The PDK used here is ASAP7 with modified .lib files: the timing, capacitance and power values were changed, while the .lef, .gds and wire RC files are unchanged. All results below are for the modified .lib, and differ from what the original PDK gives.

<file path="src/rtl/cpu_types_pkg.sv">
// cpu_types_pkg: shared word, RAM handshake and arbiter state types.
package cpu_types_pkg;
    typedef logic [31:0] word_t;
    typedef enum logic [1:0] {FREE, BUSY, ACCESS, ERROR} ramstate_t;
    typedef enum logic [1:0] {ARB_IDLE, ARB_IGRANT, ARB_DGRANT} arbstate_t;
endpackage

</file>
<file path="src/rtl/memory_arbiter.sv">
// memory_arbiter: shares one RAM port between fetch and data with data priority and fetch anti-starvation.
// Define MEM_ARB_LLSC_EN to enable LL/SC link tracking; otherwise datomic is ignored.
module memory_arbiter
    import cpu_types_pkg::*;
#(
    parameter int STARVE_LIMIT = 4,
    parameter int CNT_W        = 3
) (
    input  logic      CLK,
    input  logic      RST,
    input  logic      iREN,
    input  word_t     iaddr,
    output logic      iwait,
    output word_t     iload,
    input  logic      dREN,
    input  logic      dWEN,
    input  logic      datomic,
    input  word_t     daddr,
    input  word_t     dstore,
    output logic      dwait,
    output word_t     dload,
    output logic      ramREN,
    output logic      ramWEN,
    output word_t     ramaddr,
    output word_t     ramstore,
    input  word_t     ramload,
    input  ramstate_t ramstate
);
    arbstate_t state, next;
    logic [CNT_W-1:0] starve_cnt;
    logic d_req, force_i, ram_done, d_done, ll_op, sc_op, sc_ok, sc_fail;

`ifdef MEM_ARB_LLSC_EN
    localparam bit LLSC = 1'b1;
    logic  link_valid;
    word_t link_addr;
    assign sc_ok = link_valid && link_addr == daddr;
    always_ff @(posedge CLK) begin
        if (RST) begin
            link_valid <= 1'b0;
            link_addr  <= '0;
        end else if (d_done) begin
            if (ll_op) begin
                link_addr  <= daddr;
                link_valid <= 1'b1;
            end else if (sc_op || (dWEN && daddr == link_addr)) begin
                link_valid <= 1'b0;
            end
        end
    end
`else
    localparam bit LLSC = 1'b0;
    assign sc_ok = 1'b0;
`endif

    assign d_req    = dREN | dWEN;
    assign ll_op    = dREN && datomic;
    assign sc_op    = dWEN && datomic;
    assign sc_fail  = LLSC && sc_op && !sc_ok;
    assign ram_done = ramstate == ACCESS || ramstate == ERROR;
    // At the limit a pending fetch wins one arbitration even against data.
    assign force_i  = iREN && STARVE_LIMIT != 0 && starve_cnt == CNT_W'(STARVE_LIMIT);

    always_ff @(posedge CLK) begin
        if (RST) begin
            state      <= ARB_IDLE;
            starve_cnt <= '0;
        end else begin
            state <= next;
            if (state == ARB_IDLE && next == ARB_DGRANT && iREN && starve_cnt < CNT_W'(STARVE_LIMIT))
                starve_cnt <= starve_cnt + 1'b1;
            else if (state == ARB_IDLE && next == ARB_IGRANT)
                starve_cnt <= '0;
        end
    end

    always_comb begin
        next     = state;
        ramREN   = 1'b0;
        ramWEN   = 1'b0;
        ramaddr  = '0;
        ramstore = '0;
        iwait    = 1'b1;
        dwait    = 1'b1;
        iload    = '0;
        dload    = '0;
        d_done   = 1'b0;
        unique case (state)
            ARB_IDLE: next = (d_req && !force_i) ? ARB_DGRANT : iREN ? ARB_IGRANT : ARB_IDLE;
            ARB_IGRANT: begin
                if (!iREN) begin
                    next = ARB_IDLE;
                end else begin
                    ramREN  = 1'b1;
                    ramaddr = iaddr;
                    if (ram_done) begin
                        iwait = 1'b0;
                        iload = ramstate == ACCESS ? ramload : '0;
                        next  = ARB_IDLE;
                    end
                end
            end
            ARB_DGRANT: begin
                if (!d_req) begin
                    next = ARB_IDLE;
                end else if (sc_fail) begin
                    dwait  = 1'b0;
                    d_done = 1'b1;
                    next   = ARB_IDLE;
                end else begin
                    ramREN   = dREN;
                    ramWEN   = dWEN;
                    ramaddr  = daddr;
                    ramstore = dstore;
                    if (ram_done) begin
                        dwait  = 1'b0;
                        d_done = 1'b1;
                        next   = ARB_IDLE;
                        dload  = dREN ? (ramstate == ACCESS ? ramload : '0)
                                      : {31'b0, LLSC && sc_op && ramstate == ACCESS};
                    end
                end
            end
            default: next = ARB_IDLE;
        endcase
    end
endmodule

</file>
<file path="config.mk">
export PLATFORM = asap7
export DESIGN_NAME = memory_arbiter
export DESIGN_NICKNAME = d
export VERILOG_FILES = /design/src/rtl/cpu_types_pkg.sv /design/src/rtl/memory_arbiter.sv
export SDC_FILE = /design/constraint.sdc
export NUM_CORES = 1
export LEC_CHECK = 0
export ABC_CLOCK_PERIOD_IN_PS = 520
export BUFFER_PORTS_ARGS = -buffer_cell BUFx3_ASAP7_75t_R
export CAP_MARGIN = 20
export CORE_ASPECT_RATIO = 0.6
export CORE_MARGIN = 3
export CORE_UTILIZATION = 32
export CORNER = TC
export CTS_CLUSTER_SIZE = 14
export DETAILED_ROUTE_END_ITERATION = 16
export GPL_TIMING_DRIVEN = 0
export PLACE_DENSITY = 0.95
export REMOVE_ABC_BUFFERS = 1
export SLEW_MARGIN = 0
export SYNTH_ARGS = -nofsm -noshare
export SYNTH_HDL_FRONTEND = slang
export SYNTH_SLANG_ARGS = --single-unit
export TC_NLDM_LIB_FILES = /design/modified/asap7sc7p5t_AO_RVT_TT_nldm_211120.lib /design/modified/asap7sc7p5t_INVBUF_RVT_TT_nldm_220122.lib /design/modified/asap7sc7p5t_OA_RVT_TT_nldm_211120.lib /design/modified/asap7sc7p5t_SIMPLE_RVT_TT_nldm_211120.lib /design/modified/asap7sc7p5t_SEQ_RVT_TT_nldm_220123.lib
</file>
<file path="constraint.sdc">
# times in ps, capacitances in fF
create_clock -name CLK -period 520 [get_ports CLK]
set_input_delay 26 -clock CLK [delete_from_list [all_inputs] [get_ports CLK]]
set_output_delay 26 -clock CLK [all_outputs]
set_load 0.5 [all_outputs]
</file>
<file path="asap7_excerpts/config.mk">
# Some lines of asap7/config.mk
# A value set with ?= is a default, which the design's own settings replace.
export DONT_USE_CELLS          = *x1p*_ASAP7* *xp*_ASAP7*
export DONT_USE_CELLS          += SDF* ICG*
export IO_PLACER_H             ?= M4
export IO_PLACER_V             ?= M5
export PLACE_DENSITY ?= 0.60
export MIN_ROUTING_LAYER       ?= M2
export MIN_CLK_ROUTING_LAYER   ?= M4
export MAX_ROUTING_LAYER       ?= M7
</file>
<file path="asap7_excerpts/tech.lef">
# Some lines of asap7/lef/asap7_tech_1x_201209.lef
LAYER M2
  TYPE ROUTING ;
  DIRECTION HORIZONTAL ;
  WIDTH 0.018 ;
  PITCH 0.045 0.036 ;
END M2
LAYER M3
  TYPE ROUTING ;
  DIRECTION VERTICAL ;
  PITCH 0.036 ;
  WIDTH 0.018 ;
END M3
LAYER M4
  TYPE ROUTING ;
  DIRECTION HORIZONTAL ;
  PITCH 0.048 ;
  WIDTH 0.024 ;
END M4
LAYER M5
  TYPE ROUTING ;
  DIRECTION VERTICAL ;
  PITCH 0.048 ;
  WIDTH 0.024 ;
END M5
LAYER M6
  TYPE ROUTING ;
  DIRECTION HORIZONTAL ;
  PITCH 0.064 ;
  WIDTH 0.032 ;
END M6
LAYER M7
  TYPE ROUTING ;
  DIRECTION VERTICAL ;
  PITCH 0.064 ;
  WIDTH 0.032 ;
  TYPE ROUTING ;
  DIRECTION VERTICAL ;
END M7
# Some lines of asap7/lef/asap7sc7p5t_28_R_1x_220121a.lef
SITE asap7sc7p5t
  CLASS CORE ;
  SIZE 0.054 BY 0.270 ;
END asap7sc7p5t
</file>
<file path="asap7_excerpts/setRC.tcl">
# Some lines of asap7/setRC.tcl
# kohm/um and fF/um, for estimates until the routed wires are extracted.
set_layer_rc -layer M2 -resistance 4.62311E-02 -capacitance 1.84542E-01
set_layer_rc -layer M3 -resistance 3.63251E-02 -capacitance 1.53955E-01
set_layer_rc -layer M4 -resistance 2.03083E-02 -capacitance 1.89434E-01
set_layer_rc -layer M5 -resistance 1.93005E-02 -capacitance 1.71593E-01
set_layer_rc -layer M6 -resistance 1.18619E-02 -capacitance 1.76146E-01
set_layer_rc -layer M7 -resistance 1.25311E-02 -capacitance 1.47030E-01
set_wire_rc -signal -resistance 3.23151E-02 -capacitance 1.73323E-01
set_wire_rc -clock -resistance 5.13971E-02 -capacitance 1.44549E-01
</file>
<file path="asap7_excerpts/modified/cells.lib">
/* Modified .lib (not the original ASAP7 values) */
/* An excerpt, not the whole library; the values are the modified ones that the flow read. Cells:
   for some kinds of gate, the type with the most instances after synthesis. Some cells of the worst
   setup path after layout are included. Some of that path's arcs have their delay table, with only
   the index points near the path's slews and loads. Further tables are examples, with their first
   few index points only. Units and nominal conditions, the same in each file, are given once. Other
   cells, attributes and tables are omitted. */
/* /design/modified/asap7sc7p5t_AO_RVT_TT_nldm_211120.lib (modified) */
library (asap7sc7p5t_AO_RVT_TT_nldm_211120) {
  delay_model : table_lookup;
  capacitive_load_unit (1,ff);
  leakage_power_unit : "1pW";
  time_unit : "1ps";
  voltage_unit : "1V";
  input_threshold_pct_fall : 50;
  input_threshold_pct_rise : 50;
  nom_voltage : 0.7;
  output_threshold_pct_fall : 50;
  output_threshold_pct_rise : 50;
  slew_lower_threshold_pct_fall : 10;
  slew_lower_threshold_pct_rise : 10;
  slew_upper_threshold_pct_fall : 90;
  slew_upper_threshold_pct_rise : 90;
  lu_table_template (delay_template_7x7_x1) {
    variable_1 : input_net_transition;
    variable_2 : total_output_net_capacitance;
  }
  power_lut_template (power_template_7x7_x1) {
    variable_1 : input_transition_time;
    variable_2 : total_output_net_capacitance;
  }
  cell (AO22x2_ASAP7_75t_R) {
    area : 0.1458;
    leakage_power () {
      value : 415.988;
    }
    pin (Y) {
      direction : output;
      function : "(A1 * A2) + (B1 * B2)";
      timing () {
        related_pin : "A1";
        timing_sense : positive_unate;
        timing_type : combinational;
        cell_rise (delay_template_7x7_x1) {
          index_1 ("5, 10, 20");
          index_2 ("1.44, 2.88, 5.76");
          values ( \
            "20.8718, 24.4656, 30.6029", \
            "21.991, 25.5816, 31.7185", \
            "24.2168, 27.8021, 33.9391" \
          );
        }
      }
      internal_power () {
        related_pin : "B2";
        when : "(!A1 * !A2 * B1)";
        rise_power (power_template_7x7_x1) {
          index_1 ("5, 10");
          index_2 ("1.44, 2.88, 5.76");
          values ( \
            "0.218249, 0.228915, 0.239665", \
            "0.213159, 0.223102, 0.233957" \
          );
        }
      }
    }
    pin (A1) {
      direction : input;
      capacitance : 0.494888;
      rise_capacitance : 0.494888;
      fall_capacitance : 0.493874;
    }
    pin (A2) {
      direction : input;
      capacitance : 0.541918;
      rise_capacitance : 0.535553;
      fall_capacitance : 0.541918;
    }
    pin (B1) {
      direction : input;
      capacitance : 0.529726;
      rise_capacitance : 0.529726;
      fall_capacitance : 0.521612;
    }
    pin (B2) {
      direction : input;
      capacitance : 0.567344;
      rise_capacitance : 0.567315;
      fall_capacitance : 0.567344;
    }
  }
}
/* /design/modified/asap7sc7p5t_INVBUF_RVT_TT_nldm_220122.lib (modified) */
library (asap7sc7p5t_INVBUF_RVT_TT_nldm_211120) {
  lu_table_template (delay_template_7x7_x1) {
    variable_1 : input_net_transition;
    variable_2 : total_output_net_capacitance;
  }
  cell (BUFx2_ASAP7_75t_R) {
    area : 0.0729;
    leakage_power () {
      value : 282.402;
    }
    pin (Y) {
      direction : output;
      function : "A";
    }
    pin (A) {
      direction : input;
      capacitance : 0.448794;
      rise_capacitance : 0.448794;
      fall_capacitance : 0.448753;
    }
  }
  cell (BUFx3_ASAP7_75t_R) {
    area : 0.08748;
    pin (Y) {
      direction : output;
      function : "A";
      timing () {
        related_pin : "A";
        timing_sense : positive_unate;
        timing_type : combinational;
        cell_rise (delay_template_7x7_x1) {
          index_1 ("5, 10, 20");
          index_2 ("1.44, 2.88, 5.76");
          values ( \
            "15.9493, 18.4527, 22.8429", \
            "17.7923, 20.2832, 24.6707", \
            "21.2153, 23.6814, 28.0394" \
          );
        }
      }
    }
    pin (A) {
      direction : input;
      capacitance : 0.528856;
      rise_capacitance : 0.528856;
      fall_capacitance : 0.528835;
    }
  }
  cell (INVx1_ASAP7_75t_R) {
    area : 0.04374;
    leakage_power () {
      value : 87.4815;
    }
    pin (Y) {
      direction : output;
      function : "!A";
    }
    pin (A) {
      direction : input;
      capacitance : 0.495942;
      rise_capacitance : 0.495942;
      fall_capacitance : 0.495718;
    }
  }
  cell (INVx2_ASAP7_75t_R) {
    area : 0.05832;
    pin (Y) {
      direction : output;
      function : "!A";
      timing () {
        related_pin : "A";
        timing_sense : negative_unate;
        timing_type : combinational;
        cell_rise (delay_template_7x7_x1) {
          index_1 ("10, 20, 40, 80");
          index_2 ("2.88, 5.76");
          values ( \
            "7.49556, 11.3503", \
            "9.92886, 13.9229", \
            "13.4559, 18.6335", \
            "18.2525, 25.5272" \
          );
        }
      }
    }
    pin (A) {
      direction : input;
      capacitance : 0.954248;
      rise_capacitance : 0.954248;
      fall_capacitance : 0.953288;
    }
  }
}
/* /design/modified/asap7sc7p5t_OA_RVT_TT_nldm_211120.lib (modified) */
library (asap7sc7p5t_OA_RVT_TT_nldm_211120) {
  lu_table_template (delay_template_7x7_x1) {
    variable_1 : input_net_transition;
    variable_2 : total_output_net_capacitance;
  }
  cell (OA211x2_ASAP7_75t_R) {
    area : 0.11664;
    leakage_power () {
      value : 321.645;
    }
    pin (Y) {
      direction : output;
      function : "(A1 * B * C) + (A2 * B * C)";
      timing () {
        related_pin : "A1";
        timing_sense : positive_unate;
        timing_type : combinational;
        cell_rise (delay_template_7x7_x1) {
          index_1 ("5, 10, 20");
          index_2 ("1.44, 2.88");
          values ( \
            "20.8394, 24.1558", \
            "21.9555, 25.2762", \
            "24.4073, 27.7159" \
          );
        }
      }
    }
    pin (A1) {
      direction : input;
      capacitance : 0.444164;
      rise_capacitance : 0.439642;
      fall_capacitance : 0.444164;
    }
    pin (A2) {
      direction : input;
      capacitance : 0.470386;
      rise_capacitance : 0.470152;
      fall_capacitance : 0.470386;
    }
    pin (B) {
      direction : input;
      capacitance : 0.358369;
      rise_capacitance : 0.358369;
      fall_capacitance : 0.35267;
    }
    pin (C) {
      direction : input;
      capacitance : 0.368053;
      rise_capacitance : 0.368053;
      fall_capacitance : 0.360229;
    }
  }
}
/* /design/modified/asap7sc7p5t_SIMPLE_RVT_TT_nldm_211120.lib (modified) */
library (asap7sc7p5t_SIMPLE_RVT_TT_nldm_211120) {
  lu_table_template (delay_template_7x7_x1) {
    variable_1 : input_net_transition;
    variable_2 : total_output_net_capacitance;
  }
  power_lut_template (power_template_7x7_x1) {
    variable_1 : input_transition_time;
    variable_2 : total_output_net_capacitance;
  }
  cell (AND3x1_ASAP7_75t_R) {
    area : 0.08748;
    leakage_power () {
      value : 201.52;
    }
    pin (Y) {
      direction : output;
      function : "(A * B * C)";
      timing () {
        related_pin : "B";
        timing_sense : positive_unate;
        timing_type : combinational;
        cell_rise (delay_template_7x7_x1) {
          index_1 ("5, 10, 20");
          index_2 ("5.76, 11.52, 23.04");
          values ( \
            "41.8333, 63.0952, 105.355", \
            "42.8902, 64.1541, 106.414", \
            "44.9541, 66.2261, 108.48" \
          );
        }
      }
      internal_power () {
        related_pin : "C";
        rise_power (power_template_7x7_x1) {
          index_1 ("5, 10");
          index_2 ("0.72, 1.44, 2.88");
          values ( \
            "0.0817273, 0.0852924, 0.0891242", \
            "0.0790398, 0.0824415, 0.0862963" \
          );
        }
      }
    }
    pin (A) {
      direction : input;
      capacitance : 0.589755;
      rise_capacitance : 0.589102;
      fall_capacitance : 0.589755;
    }
    pin (B) {
      direction : input;
      capacitance : 0.553015;
      rise_capacitance : 0.553015;
      fall_capacitance : 0.541101;
    }
    pin (C) {
      direction : input;
      capacitance : 0.55229;
      rise_capacitance : 0.55229;
      fall_capacitance : 0.539277;
    }
  }
  cell (NAND2x1_ASAP7_75t_R) {
    area : 0.08748;
    leakage_power () {
      value : 155.1;
    }
    pin (Y) {
      direction : output;
      function : "(!A) + (!B)";
      timing () {
        related_pin : "A";
        timing_sense : negative_unate;
        timing_type : combinational;
        cell_rise (delay_template_7x7_x1) {
          index_1 ("5, 10");
          index_2 ("0.72, 1.44");
          values ( \
            "9.85825, 12.6742", \
            "11.4879, 14.3963" \
          );
        }
      }
    }
    pin (A) {
      direction : input;
      capacitance : 0.762441;
      rise_capacitance : 0.762441;
      fall_capacitance : 0.734558;
    }
    pin (B) {
      direction : input;
      capacitance : 0.762555;
      rise_capacitance : 0.761409;
      fall_capacitance : 0.762555;
    }
  }
  cell (NOR2x2_ASAP7_75t_R) {
    area : 0.1458;
    leakage_power () {
      value : 430.01;
    }
    pin (Y) {
      direction : output;
      function : "(!A * !B)";
      timing () {
        related_pin : "A";
        timing_sense : negative_unate;
        timing_type : combinational;
        cell_rise (delay_template_7x7_x1) {
          index_1 ("5, 10, 20");
          index_2 ("1.44, 2.88");
          values ( \
            "9.04774, 11.8227", \
            "10.4946, 13.2876", \
            "12.7769, 15.8964" \
          );
        }
      }
    }
    pin (A) {
      direction : input;
      capacitance : 1.56394;
      rise_capacitance : 1.50874;
      fall_capacitance : 1.56394;
    }
    pin (B) {
      direction : input;
      capacitance : 1.66117;
      rise_capacitance : 1.66117;
      fall_capacitance : 1.65525;
    }
  }
  cell (OR2x2_ASAP7_75t_R) {
    area : 0.08748;
    pin (Y) {
      direction : output;
      function : "(A) + (B)";
      timing () {
        related_pin : "B";
        timing_sense : positive_unate;
        timing_type : combinational;
        cell_rise (delay_template_7x7_x1) {
          index_1 ("160, 320");
          index_2 ("1.44, 2.88");
          values ( \
            "48.738, 52.7667", \
            "63.1242, 67.7923" \
          );
        }
      }
    }
    pin (A) {
      direction : input;
      capacitance : 0.425642;
      rise_capacitance : 0.416185;
      fall_capacitance : 0.425642;
    }
    pin (B) {
      direction : input;
      capacitance : 0.437442;
      rise_capacitance : 0.437442;
      fall_capacitance : 0.43643;
    }
  }
  cell (OR3x1_ASAP7_75t_R) {
    area : 0.08748;
    leakage_power () {
      value : 157.071;
    }
    pin (Y) {
      direction : output;
      function : "(A) + (B) + (C)";
    }
    pin (A) {
      direction : input;
      capacitance : 0.496868;
      rise_capacitance : 0.496868;
      fall_capacitance : 0.495106;
    }
    pin (B) {
      direction : input;
      capacitance : 0.464572;
      rise_capacitance : 0.455064;
      fall_capacitance : 0.464572;
    }
    pin (C) {
      direction : input;
      capacitance : 0.464812;
      rise_capacitance : 0.454417;
      fall_capacitance : 0.464812;
    }
  }
}
/* /design/modified/asap7sc7p5t_SEQ_RVT_TT_nldm_220123.lib (modified) */
library (asap7sc7p5t_SEQ_RVT_TT_nldm_220123) {
  lu_table_template (delay_template_7x7) {
    variable_1 : input_net_transition;
    variable_2 : total_output_net_capacitance;
  }
  power_lut_template (passive_power_template_7x1) {
    variable_1 : input_transition_time;
  }
  cell (DFFHQNx1_ASAP7_75t_R) {
    area : 0.2916;
    leakage_power () {
      value : 385.958;
    }
    pin (QN) {
      direction : output;
      function : "IQN";
      timing () {
        related_pin : "CLK";
        timing_sense : non_unate;
        timing_type : rising_edge;
        cell_fall (delay_template_7x7) {
          index_1 ("5, 10, 20, 40");
          index_2 ("1.44, 2.88, 5.76");
          values ( \
            "46.0725, 53.6399, 64.9478", \
            "47.6535, 55.2216, 66.5299", \
            "50.6319, 58.1984, 69.5095", \
            "55.7547, 63.3197, 74.6327" \
          );
        }
      }
    }
    pin (CLK) {
      direction : input;
      capacitance : 0.488978;
      rise_capacitance : 0.488701;
      fall_capacitance : 0.488978;
      internal_power () {
        when : "(!D * !QN)";
        fall_power (passive_power_template_7x1) {
          index_1 ("5, 10, 20");
          values ( \
            "0.734511, 0.730118, 0.722568" \
          );
        }
      }
    }
    pin (D) {
      direction : input;
      capacitance : 0.575587;
      rise_capacitance : 0.575587;
      fall_capacitance : 0.572377;
    }
    ff (IQN,IQNN) {
      clocked_on : "CLK";
      next_state : "!D";
    }
  }
}
</file>
(results with the modified .lib)
* Cells and area after synthesis, for the excerpt's cell types
** Instances and area
- AND3x1 :: number 70, area of all instances 6.124 um2
- AO22x2 :: number 29, area of all instances 4.228 um2
- BUFx2 :: number 15, area of all instances 1.094 um2
- BUFx3 :: number 10, area of all instances 0.875 um2
- INVx1 :: number 9, area of all instances 0.394 um2
- DFFHQNx1 :: number 5, area of all instances 1.458 um2
- NAND2x1 :: number 4, area of all instances 0.350 um2
- OA211x2 :: number 3, area of all instances 0.350 um2
- OR3x1 :: number 2, area of all instances 0.175 um2
- NOR2x2 :: number 1, area of all instances 0.146 um2
- OR2x2 :: number 1, area of all instances 0.087 um2
- INVx2 :: number 1, area of all instances 0.058 um2
- other types (9) :: number 45, area of all instances 4.301 um2
- total :: number 195, area of all instances 19.639 um2

* Slew, load and delay along the final worst setup path
Extracted parasitics: loads include the wires, and delays are computed at the effective capacitance, not at the whole load.
** Launch
- Kind :: reg2out
- Launch clock arrival :: 37.4 ps
** Arcs
- DFFHQNx1 :: timing arc CLK -> QN, transitions rise -> fall, input wire delay 0.0 ps, input transition 13.3 ps, load capacitance 3.36 fF, arc delay 57.9 ps, output arrival 95.3 ps
- INVx2 :: timing arc A -> Y, transitions fall -> rise, input wire delay 0.4 ps, input transition 35.4 ps, load capacitance 3.54 fF, arc delay 13.7 ps, output arrival 109.3 ps
- AND3x1 :: timing arc B -> Y, transitions rise -> rise, input wire delay 0.3 ps, input transition 16.5 ps, load capacitance 22.31 fF, arc delay 102.3 ps, output arrival 211.8 ps
- OR2x2 :: timing arc B -> Y, transitions rise -> rise, input wire delay 2.4 ps, input transition 197.0 ps, load capacitance 0.56 fF, arc delay 49.5 ps, output arrival 263.7 ps
- BUFx3 :: timing arc A -> Y, transitions rise -> rise, input wire delay 0.0 ps, input transition 14.3 ps, load capacitance 1.24 fF, arc delay 18.9 ps, output arrival 282.6 ps
** End of the path
- Arrival :: 282.8 ps
- Required time :: 494.0 ps
- Path slack :: 211.2 ps

(results with the modified .lib)
==> flow_summary.yaml <==
cts:
  postCtsHoldBufs: 0
  postCtsSetupRepairBufs: 0
  cts_max_level: 1
  post_cts.resized_instances: 0
  worst_skew_pair.late_latency_ps: 37
  cts_tree: "built"
  clk_root_buffer_cell: "BUFx2"
  ctsLongestPathBuffers: 2
  path_clk_slew_ps: 13
  tritoncts.num_buffers: 3
  cts_num_sinks: 5
setup_path:
  critPathArrivalTime_ps: 283
  worst-r2r-setup-slack_ps: 331
  path_max_fanout: 33
  timing.reg2reg.worst_path_depth: 5
  reg2reg_to: "state[0]"
  critical_path_required_ps: 494
  crit-reg2reg-launch: "state[0]"
  category_of_the_critical_setup_timing_path: "flop to output pin"
  end_kind: "output pin"
  worstSetupStartpointType: "flop"
synthesis:
  async_reset_ff_frac: 0
  synth.largest_area_cell: "AND3x1"
  synth_top_area_frac: 0.3118
  ys_ff_latch: 5
  synthDistinctLibCells: 21
  synth_top_flop_cell: "DFFHQNx1"
  synth.yosys.warnings: 1
  synthesis.instances: 195
  synth.top_cells.by_area: "AND3x1 31%, AO22x2 22%, AND2x2 15%"
  post-synth-top-count-cell: "AND3x1"
  seq_area_frac_synth: 0.07424
  syn_area_per_cell_um2: 0.1007
  combined_area_of_all_synthesized_cells_um2: 19.64
  synth.top_cells.by_count: "70 x AND3x1, 33 x AND2x2, 29 x AO22x2"
detailed_routing:
  vias_per_cell: 6.803
  drt_drc_violations_left: 0
  ant_nets: 0
  first_iter_violations: 60
  routed-via-count: 3320
  detailed_routing_iteration_count_for_the_pre_antenna_repair_pass: 3
  wirelength_mm: 1.815
  drt-wirelength-per-cell_um: 3.719
floorplanning:
  fp-row-count: 21
  core_area_um2: 56.95
  initial_utilization: 0.3449
  top_level_ports: 268
  die_w_um: 16.11
  die_area_um2: 194.5
  die_height_um: 12.07
sta:
  setup-tns-final_ps: 0
  worst_max_slew_margin_expressed_relative_to_the_limit: 0.3828
  tightest_slew_ps: 197.5
  finalWorstPathRequiredPeriod_ps: 308.8
  fin_max_slew_vios: 0
  finClkSkew_ps: 1.925
  setup_viols_final: 0
  final.period_utilization: 0.5939
  rsz0062_at_grt: "false"
  finalHoldViolCount: 0
  timing.fmax_ghz: 3.238
grt:
  grt_util_all_layers: 0.1054
  maximum_number_of_pins_on_one_net_before_global_route_repair: 66
  overflow: 0
  grt_pass1_wl_mm: 2.390
  grt_pass1_vias: 2986
power:
  vdd_ir_drop_max_uv: 1040
  power.static_leakage_nw: 118.8
  areal_power_density_over_the_cells_nw_per_um2: 2103
finish:
  num_antenna_cells: 0
  design.final.nets: 583
  final_cells: 488
  final_layout_size_suffix_gt1_frac: 0.7691
  syn_to_final_growth_pct: 123.0
placement:
  placer_congestion: 0.5478
  dp_hpwl_mm: 1.683
  place.detailed.instances: 484
  io_buffer_count: 266
hold_path:
  worstHoldStart: "RST"
  min_delay_endpoint: "starve_cnt[1]"
  hold_depth: 2
  hold_path_class: "input pin to flop"
job:
  drv.max_cap_violation_count: 0
outcome:
  run_status: "complete, no violations"
## critical path, cell delays in order, from the launching register on
cell,delay [ps]
DFFHQNx1,58
INVx2,14
AND3x1,102
OR2x2,50
BUFx3,19
## flip-flops by register name, summed over array words and instances, names as in the netlist
name,flops
starve_cnt,3
state,2
## routing by layer
metal  vias up  routed length, µm  global-route usage
M1        1206                  -                   -
M5           0                329             0.09563
M6           0                  0                   0
M3         386                697              0.1880
M7           -                  0                   0
M2        1531                404              0.1377
M4         197                384              0.1103
## worst max path at each step
stage | start | end | cells after the start
2_1_floorplan | state[0] | ramREN | 3
3_3_place_gp | state[0] | ramREN | 4
3_5_place_dp | state[1] | ramREN | 4
4_1_cts | state[1] | ramREN | 4
5_1_grt | state[1] | ramREN | 4
6_report | state[1] | ramREN | 4
## stage by stage
stage	hold WS, ps	utilization	instance area (µm²)	power [mW]	worst slack, ps
after floorplan	21.31	-	17.67	0.03826	213.1
after global placement	41.97	0.7404	42.17	0.07972	149.6
after detailed placement	42.68	0.7645	43.54	0.08232	253.4
after CTS	2.068	0.7691	43.80	0.09251	211.8
after global routing	0.9695	0.7691	43.80	0.09574	199.0
final	2.177	0.7691	43.80	0.09210	211.2
## area by class of cell
| cell class | count | area (µm²) |
|---|---|---|
| clock inverters | 1 | 0.04374 |
| inverters | 10 | 0.4520 |
| fillers | 318 | 13.15 |
| well taps | 42 | 1.225 |
| flip-flops and latches | 5 | 1.458 |
| repair buffers | 272 | 24.64 |
| clock buffers | 3 | 0.2187 |
| multi-input cells | 155 | 15.76 |
## where the power goes
part / switching [mW] / leakage [nW] / total [mW] / internal (mW)
Sequential: 0.000702 / 1.87 / 0.0165 / 0.0158
Clock: 0.00473 / 0.467 / 0.0105 / 0.00573
Combinational: 0.0229 / 116 / 0.0651 / 0.0421
Total: 0.0283 / 119 / 0.0921 / 0.0637
## kinds of logic after synthesis
kind of cell	share of synthesized area
AO/OA/AOI/OAI	0.2947
buffers and inverters	0.1232
flip-flops	0.07424
AND/OR/NAND/NOR	0.5078
## cells in the final DEF (no fill, tap or decap), types with 3 or more instances in the layout
cell	n
OA211x2	3
AND2x2	33
INVx1	10
NAND2x1	4
AO22x1	3
BUFx2	3
BUFx12f	3
DFFHQNx1	5
AND3x1	70
AO22x2	29
BUFx3	266
Power figures use the tool's default switching activity.
